<file path="config.mk">
export PLATFORM = asap7
export DESIGN_NAME = mips_mc_ctrl
export DESIGN_NICKNAME = d
export VERILOG_FILES = /design/src/rtl/mips_mc_ctrl.sv
export SDC_FILE = /design/constraint.sdc
export NUM_CORES = 1
export LEC_CHECK = 0
export ABC_AREA = 1
export ABC_CLOCK_PERIOD_IN_PS = 415
export BUFFER_PORTS_ARGS = -buffer_cell BUFx4_ASAP7_75t_R
export CORE_MARGIN = 3
export CORE_UTILIZATION = 57
export CORNER = TC
export DETAILED_ROUTE_END_ITERATION = 12
export HOLD_SLACK_MARGIN = 5.0
export PLACE_DENSITY = 0.88
export SYNTH_ARGS = -nofsm -noshare
export SYNTH_HDL_FRONTEND = slang
export SYNTH_SLANG_ARGS = --single-unit
</file>
<file path="constraint.sdc">
# times in ps, capacitances in fF
create_clock -name clk -period 415 [get_ports clk]
set_input_delay 20.75 -clock clk [delete_from_list [all_inputs] [get_ports clk]]
set_output_delay 20.75 -clock clk [all_outputs]
set_load 3 [all_outputs]
</file>
<file path="src/rtl/mips_mc_ctrl.sv">
// Multi-cycle MIPS subset controller: FETCH/DECODE/EXEC/MEM/WB sequencing,
// ALU opcode/funct registers, data-memory timeout and retired-instruction counter.
module mips_mc_ctrl #(
  parameter int unsigned MEM_WAIT_MAX = 15
) (
  input  logic        clk,
  input  logic        rst_n,
  input  logic [31:0] instr,
  input  logic        instr_valid,
  input  logic        mem_ready,
  input  logic        alu_zero,
  output logic        fetch_req,
  output logic        ir_load,
  output logic [5:0]  alu_opcode,
  output logic [5:0]  alu_funct,
  output logic        alu_src_imm,
  output logic        mem_rd,
  output logic        mem_wr,
  output logic        reg_we,
  output logic        wb_sel,
  output logic        pc_we,
  output logic        pc_branch,
  output logic        illegal,
  output logic        timeout,
  output logic [15:0] retired,
  output logic [2:0]  state
);

  typedef enum logic [2:0] {
    S_FETCH  = 3'd0,
    S_DECODE = 3'd1,
    S_EXEC   = 3'd2,
    S_MEM    = 3'd3,
    S_WB     = 3'd4
  } state_t;

  // Timeout fires on the cycle whose increment would bring the counter to MEM_WAIT_MAX.
  localparam logic [3:0] WAIT_LAST = 4'(MEM_WAIT_MAX - 1);

  state_t      st;
  logic [3:0]  wait_cnt;
  logic [15:0] retired_q;
  logic        illegal_q;
  logic        timeout_q;

  logic is_r, is_lw, is_sw, is_beq, legal;
  logic unused_instr_bits;

  assign unused_instr_bits = ^instr[25:6];

  always_comb begin
    is_r   = (alu_opcode == 6'b000000) &&
             ((alu_funct == 6'b100000) || (alu_funct == 6'b100010) ||
              (alu_funct == 6'b100100) || (alu_funct == 6'b100101));
    is_lw  = (alu_opcode == 6'b100011);
    is_sw  = (alu_opcode == 6'b101011);
    is_beq = (alu_opcode == 6'b000100);
    legal  = is_r || is_lw || is_sw || is_beq;
  end

  // Strobes decode the current state and inputs; everything is held low in reset.
  always_comb begin
    fetch_req   = 1'b0;
    ir_load     = 1'b0;
    alu_src_imm = 1'b0;
    mem_rd      = 1'b0;
    mem_wr      = 1'b0;
    reg_we      = 1'b0;
    wb_sel      = 1'b0;
    pc_we       = 1'b0;
    pc_branch   = 1'b0;
    if (rst_n) begin
      case (st)
        S_FETCH: begin
          fetch_req = 1'b1;
          ir_load   = instr_valid;
        end
        S_DECODE: pc_we = !legal;
        S_EXEC: begin
          alu_src_imm = is_lw || is_sw;
          if (is_beq) begin
            pc_we     = 1'b1;
            pc_branch = alu_zero;
          end
        end
        S_MEM: begin
          alu_src_imm = is_lw || is_sw;
          mem_rd      = is_lw;
          mem_wr      = is_sw;
          if (mem_ready) pc_we = is_sw;
          else           pc_we = (wait_cnt == WAIT_LAST);
        end
        S_WB: begin
          reg_we = 1'b1;
          wb_sel = is_lw;
          pc_we  = 1'b1;
        end
        default: ;
      endcase
    end
  end

  always_ff @(posedge clk) begin
    if (!rst_n) begin
      st         <= S_FETCH;
      alu_opcode <= 6'd0;
      alu_funct  <= 6'd0;
      wait_cnt   <= 4'd0;
      retired_q  <= 16'd0;
      illegal_q  <= 1'b0;
      timeout_q  <= 1'b0;
    end else begin
      case (st)
        S_FETCH: begin
          if (instr_valid) begin
            alu_opcode <= instr[31:26];
            alu_funct  <= instr[5:0];
            st         <= S_DECODE;
          end
        end
        S_DECODE: begin
          if (legal) begin
            st <= S_EXEC;
          end else begin
            illegal_q <= 1'b1;
            st        <= S_FETCH;
          end
        end
        S_EXEC: begin
          wait_cnt <= 4'd0;
          if (is_r) begin
            st <= S_WB;
          end else if (is_lw || is_sw) begin
            st <= S_MEM;
          end else begin
            retired_q <= retired_q + 16'd1;
            st        <= S_FETCH;
          end
        end
        S_MEM: begin
          if (mem_ready) begin
            if (is_lw) begin
              st <= S_WB;
            end else begin
              retired_q <= retired_q + 16'd1;
              st        <= S_FETCH;
            end
          end else begin
            wait_cnt <= wait_cnt + 4'd1;
            if (wait_cnt == WAIT_LAST) begin
              timeout_q <= 1'b1;
              st        <= S_FETCH;
            end
          end
        end
        S_WB: begin
          retired_q <= retired_q + 16'd1;
          st        <= S_FETCH;
        end
        default: st <= S_FETCH;
      endcase
    end
  end

  assign illegal = illegal_q;
  assign timeout = timeout_q;
  assign retired = retired_q;
  assign state   = st;

endmodule

</file>
==> results of run 1 <==
metrics by stage:
| stage | util | hold WS [ps] |
|---|---|---|
| finish | 0.770 | 8.00 |
| global route | 0.770 | 6.62 |
| CTS | 0.768 | 6.04 |
| detailed placement | 0.733 | 54.2 |
| global placement | 0.733 | 53.6 |
| floorplan | - | 31.6 |
synth_stat cells, drive strengths merged, types with 6 or more instances:
| cell type | number |
|---|---|
| DFFHQN | 37 |
| AND2 | 9 |
| AND3 | 16 |
| NAND2 | 36 |
| OAI21 | 21 |
| NOR2 | 27 |
| AOI21 | 23 |
| BUF | 9 |
| XOR2 | 11 |
| NOR3 | 6 |
| INV | 49 |
| OA211 | 14 |
power groups by stage:
stage | clock (mW) | sequential (mW) | combinational, mW
floorplan | 0 | 0.119 | 0.0281
global placement | 0 | 0.120 | 0.0419
detailed placement | 0 | 0.120 | 0.0423
CTS | 0.0793 | 0.115 | 0.0446
global route | 0.0831 | 0.115 | 0.0468
finish | 0.0789 | 0.115 | 0.0443
worst min-delay path: stages:
cell,delay (ps)
BUFx4,22
NOR2x2,12
NAND2x1,16
AOI21x1,12
routing by layer:
metal  vias up  GRT usage  wire length, µm
M1        1036          -                -
M2        1323     0.0891              259
M3         111     0.0917              349
M4          38     0.0393              107
M5           2     0.0123               23
M6           0          0                0
M7           -          0                0
cell type report:
class	instances	area, µm²	area share
Timing Repair Buffer	76	7.28	0.169
Sequential cell	37	10.8	0.251
Clock inverter	2	0.175	0.00407
Tap cell	54	1.57	0.0366
Inverter	49	2.25	0.0522
Clock buffer	6	0.802	0.0186
Multi-Input combinational cell	182	20.2	0.469
worst paths after layout:
check / from / endpoint / slack, ps / depth (start not counted)
worst max-delay path: state[1] / ir_load / 58 / 4
worst min-delay path: mem_ready / state[1] / 8 / 4
worst max register to register: alu_opcode[4] / retired[0] / 110 / 7
worst min register to register: illegal / illegal / 52 / 1
flip-flops by register name (all words and copies together) (netlist names):
signal,count
alu_funct,6
alu_opcode,6
illegal,1
retired,16
state,3
timeout,1
wait_cnt,4
kinds of logic (layout without fill, tap and decap cells):
| group | Yosys count | in the layout |
|---|---|---|
| compound gates | 64 | 64 |
| buf+inv | 58 | 133 |
| simple gates | 107 | 107 |
| xor+xnor | 11 | 11 |
| flops | 37 | 37 |
placed cells by master, fill, tap and decap left out:
cell      instances
OA21x2            2
OR3x1             2
AND4x1            3
AO22x1            1
NOR3x1            5
BUFx2            20
OAI21x1          21
NAND2x2           1
NAND3x2           2
NAND2x1          35
AOI21x1          23
NOR3x2            1
NAND3x1           3
BUFx24            1
XOR2x2           11
OA211x2          14
AO21x1            2
BUFx4            58
AND3x1           14
AOI211x1          1
INVx2             5
NOR2x2            4
INVx3             2
INVx1            43
DFFHQNx1         37
AND3x2            2
INVx5             1
AND2x2            9
BUFx3             3
OR4x1             2
NOR2x1           23
OR2x2             1
==> results.py, run 1 <==
metrics = {
    "logic_synthesis": {
        "synth_largest_area_cell": "DFFHQNx1",
        "synth_area_um2": 34.0,
        "synth-simple-area-share": 0.322,
        "yosys.area_share.adder": 0,
        "ys_types": 29,
        "synth-seq-cells": 37,
        "yosys.area.top_type_share": 0.317,
        "synth_flop_cell": "DFFHQNx1",
        "yosys_warnings": 1,
        "postSynthCellCount": 277,
        "synth.net_count": 314,
        "synth_xor_area_frac": 0.0518,
        "yosysSeqAreaShare": 0.317,
        "synth.area.top_cells": "DFFHQNx1 32%, NAND2x1 9.0%, AOI21x1 7.9%",
        "synth_compound_area_frac": 0.219,
        "synth_comb_area_leader": "simple AND/OR/NAND/NOR gates",
        "async_flop_share": 0,
        "syn_avg_cell_area_um2": 0.123,
    },
    "floorplanning": {
        "die-area_um2": 188,
        "core_area_um2": 55.9,
        "initial_core_util": 0.609,
        "dieWidth_um": 13.7,
        "rows": 27,
        "fp.dieH_um": 13.7,
        "ios": 79,
    },
    "critical_path": {
        "startpoint_type": "flop",
        "endpoint_kind": "output port",
        "critPathRequiredTime_ps": 394,
        "crit_arrival_ps": 336,
        "critPathSlowestCell": "NAND2x1",
        "critPathTopFamily": "simple AND/OR/NAND/NOR gates",
        "critPathMaxFanout": 25,
        "crit_type": "reg -> out",
        "crit_chain": "AND3x1 -> NAND2x1 -> NOR2x1 -> BUFx4",
        "cpPeakStageDelay_ps": 95,
        "critPathBufInv": 1,
    },
    "drt": {
        "avgRoutedWirePerCell_um": 1.82,
        "firstDrtPassIters": 3,
        "via_per_inst": 6.18,
        "drtAntennaViolNets": 0,
        "via_count": 2510,
        "dr.first_iter.drc_count": 86,
        "drc": 0,
        "wl_um": 739,
    },
    "placed_design": {
        "dp_slack_ps": 116,
        "placed_cell_area_um2": 41.0,
        "portBuffers": 58,
        "dpl.cell_count": 383,
        "place_congestion": 0.551,
        "hpwl_um": 581,
    },
    "power": {
        "finalPower_mw": 0.238,
        "switching_share": 0.286,
        "p_clk_frac": 0.332,
        "intPower_mw": 0.170,
        "power.switching_mw": 0.0679,
        "leakagePower_nw": 41.4,
        "powerDensity_mw_per_mm2": 5530,
        "combPwrFrac": 0.186,
        "seq_power_share": 0.482,
        "vdd_ir_drop_max_uv": 1640,
    },
    "sta": {
        "fin_worst_skew_ps": 5.99,
        "setup_ws_ps": 58.3,
        "hold_viol": 0,
        "tightest_slew_ps": 217,
        "timing.final.crit_share": 0.859,
        "setup_tns_ps": 0,
        "clock.fmax_ghz": 2.80,
        "drv_slew": 0,
        "finalSetupViolCount": 0,
        "post-route-min-period_ps": 357,
        "rsz0062_at_grt": "false",
        "slew_headroom": 0.322,
    },
    "cts": {
        "clk_pin_slew_ps": 40,
        "cts.repair.resized": 0,
        "cts_setup_buffers": 0,
        "insertion_delay_ps": 56,
        "hold_buffers": 14,
        "clockBufferDepth": 2,
        "cts_made_buffers": 5,
        "cts_tree": "done",
        "cts-root-buf": "BUFx2",
        "cts_sinks": 37,
        "htree_levels": 2,
    },
    "layout": {
        "final_net_count": 388,
        "stdcell_count": 406,
        "final_layout_size_suffix_gt1_frac": 0.389,
        "syn_to_final_growth_pct": 26.4,
        "num_antenna_cells": 0,
        "fill_cells": 284,
        "finalInstanceArea_um2": 43.0,
    },
    "flow_run": {
        "cap_violations": 0,
    },
    "global_route": {
        "track_usage": 0.0475,
        "grt_pass1_vias": 2401,
        "grt_pass1_wl_mm": 1.18,
        "grt-ovfl-total": 0,
        "grt_max_degree": 26,
    },
    "min_path": {
        "min-delay-path-class": "in -> reg",
    },
    "outcome": {
        "status": "finished, final reports clean",
    },
}
Power figures use the tool's default switching activity.
==> inputs of run 2 (changes only) <==
--- a/config.mk
+++ b/config.mk
@@ -12,6 +12,7 @@
 export CORE_UTILIZATION = 57
 export CORNER = TC
 export DETAILED_ROUTE_END_ITERATION = 12
+export GPL_TIMING_DRIVEN = 0
 export HOLD_SLACK_MARGIN = 5.0
 export PLACE_DENSITY = 0.88
 export SYNTH_ARGS = -nofsm -noshare
==> run 2 against run 1 <==
Core utilization rose by 0.078 points. Final area rose by 0.10%. Sequential power barely moved. Cell count rose by 0.99%. Count of clock-buffer cells in the layout rose by 2. Total power fell by 10%. Non-clock buffer count rose by 4. Clock power fell by 32%. Global-route usage rose by 0.27 points. First-iteration DRC count fell by 23%. Sequential cell count did not move. Sequential share of layout area barely moved. Critical path type unchanged. Largest power group unchanged.
==> results.py, run 2 (synthesis results as in run 1) <==
metrics = {
    "outcome": {
        "status": "finished, final reports clean",
    },
    "layout": {
        "syn_to_final_growth_pct": 26.5,
        "num_antenna_cells": 0,
        "layout_common_cells": "58 x BUFx4, 43 x INVx1, 37 x DFFHQNx1",
        "multi_input_area_um2": 20.2,
        "finalInstanceArea_um2": 43.1,
        "layout_commonest_cell": "BUFx4",
        "regArea_um2": 10.8,
        "fill_cells": 290,
        "final_layout_size_suffix_gt1_frac": 0.396,
        "largest_reg_flops": 16,
        "final_net_count": 392,
    },
    "drt": {
        "via_count": 2581,
        "dr.first_iter.drc_count": 66,
        "drtAntennaViolNets": 0,
        "via_per_inst": 6.30,
        "wl_m4_um": 96,
        "firstDrtPassIters": 4,
        "wl_um": 781,
        "drc": 0,
        "avgRoutedWirePerCell_um": 1.90,
        "dr_wl_m3_um": 374,
        "wl_m2_um": 275,
    },
    "critical_path": {
        "rrSetupSlack_ps": 103,
        "critPathRequiredTime_ps": 394,
        "crit_chain": "AND3x1 -> NAND2x1 -> BUFx2 -> NOR2x1 -> BUFx4",
        "critPathTopFamily": "simple AND/OR/NAND/NOR gates",
        "crit_arrival_ps": 299,
        "endpoint_kind": "output port",
        "critPathSlowestCell": "DFFHQNx1",
        "startpoint_type": "flop",
        "cpPeakStageDelay_ps": 78,
        "crit_type": "reg -> out",
        "critPathMaxFanout": 10,
        "critPathBufInv": 2,
    },
    "global_route": {
        "grt_pass1_wl_mm": 1.25,
        "grt-ovfl-total": 0,
        "grt_pass1_vias": 2490,
        "track_usage": 0.0502,
        "grt_max_degree": 11,
    },
    "min_path": {
        "min-delay-path-class": "in -> reg",
    },
    "floorplanning": {
        "core_area_um2": 55.9,
        "die-area_um2": 188,
        "fp.dieH_um": 13.7,
        "dieWidth_um": 13.7,
        "initial_core_util": 0.609,
        "rows": 27,
        "ios": 79,
    },
    "placed_design": {
        "hpwl_um": 636,
        "placed_cell_area_um2": 41.5,
        "place_congestion": 0.539,
        "portBuffers": 58,
    },
    "sta": {
        "finalSetupViolCount": 0,
        "whs_ps": 12.1,
        "timing.final.crit_share": 0.771,
        "rsz0062_at_grt": "false",
        "setup_tns_ps": 0,
        "clock.fmax_ghz": 3.12,
        "tightest_slew_ps": 74.7,
        "drv_slew": 0,
        "slew_headroom": 0.767,
        "hold_viol": 0,
        "post-route-min-period_ps": 320,
        "fin_worst_skew_ps": 4.78,
    },
    "power": {
        "switching_share": 0.292,
        "finalPower_mw": 0.214,
        "power.switching_mw": 0.0624,
        "leakagePower_nw": 41.5,
        "combPwrFrac": 0.212,
        "powerDensity_mw_per_mm2": 4960,
        "seq_power_share": 0.539,
        "intPower_mw": 0.151,
        "vdd_ir_drop_max_uv": 1460,
        "p_clk_frac": 0.250,
    },
    "cts": {
        "cts_sinks": 37,
        "cts.repair.resized": 0,
        "clk_pin_slew_ps": 34,
        "cts_tree": "done",
        "htree_levels": 2,
        "cts-root-buf": "BUFx2",
        "insertion_delay_ps": 52,
        "clockBufferDepth": 2,
        "cts_made_buffers": 5,
    },
    "flow_run": {
        "cap_violations": 0,
    },
}
-- run 2: power groups by stage --
stage                     registers [mW]  clock network [mW]  logic, mW
final                              0.115              0.0534     0.0452
after global routing               0.115              0.0563     0.0477
after CTS                          0.115              0.0536     0.0454
after detailed placement           0.120                   0     0.0433
after global placement             0.120                   0     0.0428
after floorplan                    0.119                   0     0.0281
-- run 2: metal layers --
metal	share of wire	up-vias	global-route usage
M1	-	1044	-
M2	0.35	1374	0.0979
M3	0.48	116	0.0973
M4	0.12	45	0.0352
M5	0.044	2	0.0144
M6	0	0	0
M7	0	-	0
-- run 2: metrics by stage --
| step | util | setup slack, ps | instances |
|---|---|---|---|
| final | 0.770 | 94.9 | 410 |
| after floorplan | - | 126 | 277 |
| after global placement | 0.743 | 112 | 389 |
| after global routing | 0.770 | 80.7 | 410 |
| after detailed placement | 0.743 | 111 | 389 |
| after CTS | 0.770 | 96.1 | 410 |
-- run 2: final timing paths --
kind                    start           to  cells past startpoint
setup / recovery     state[1]      ir_load                      5
hold / removal    instr_valid     state[0]                      3
setup reg to reg     state[2]  retired[14]                     10
hold reg to reg       illegal      illegal                      1
-- run 2: repair_timing --
action / 4_1_cts / 5_1_grt
hold buffers: 13 / 0
setup buffers: 0 / 0
hold endpoints to repair: 13 / 0
-- run 2: worst min-delay path, stage by stage --
cell	delay (ps)
BUFx2	15
BUFx4	25
OA21x2	23
-- run 2: area by class of cell --
type / instances / area share
sequential: 37 / 0.251
clock buffer: 8 / 0.0135
tap: 54 / 0.0366
timing repair buffer: 71 / 0.159
inverter: 49 / 0.0521
multi-input combinational: 182 / 0.468
buffer: 9 / 0.0196
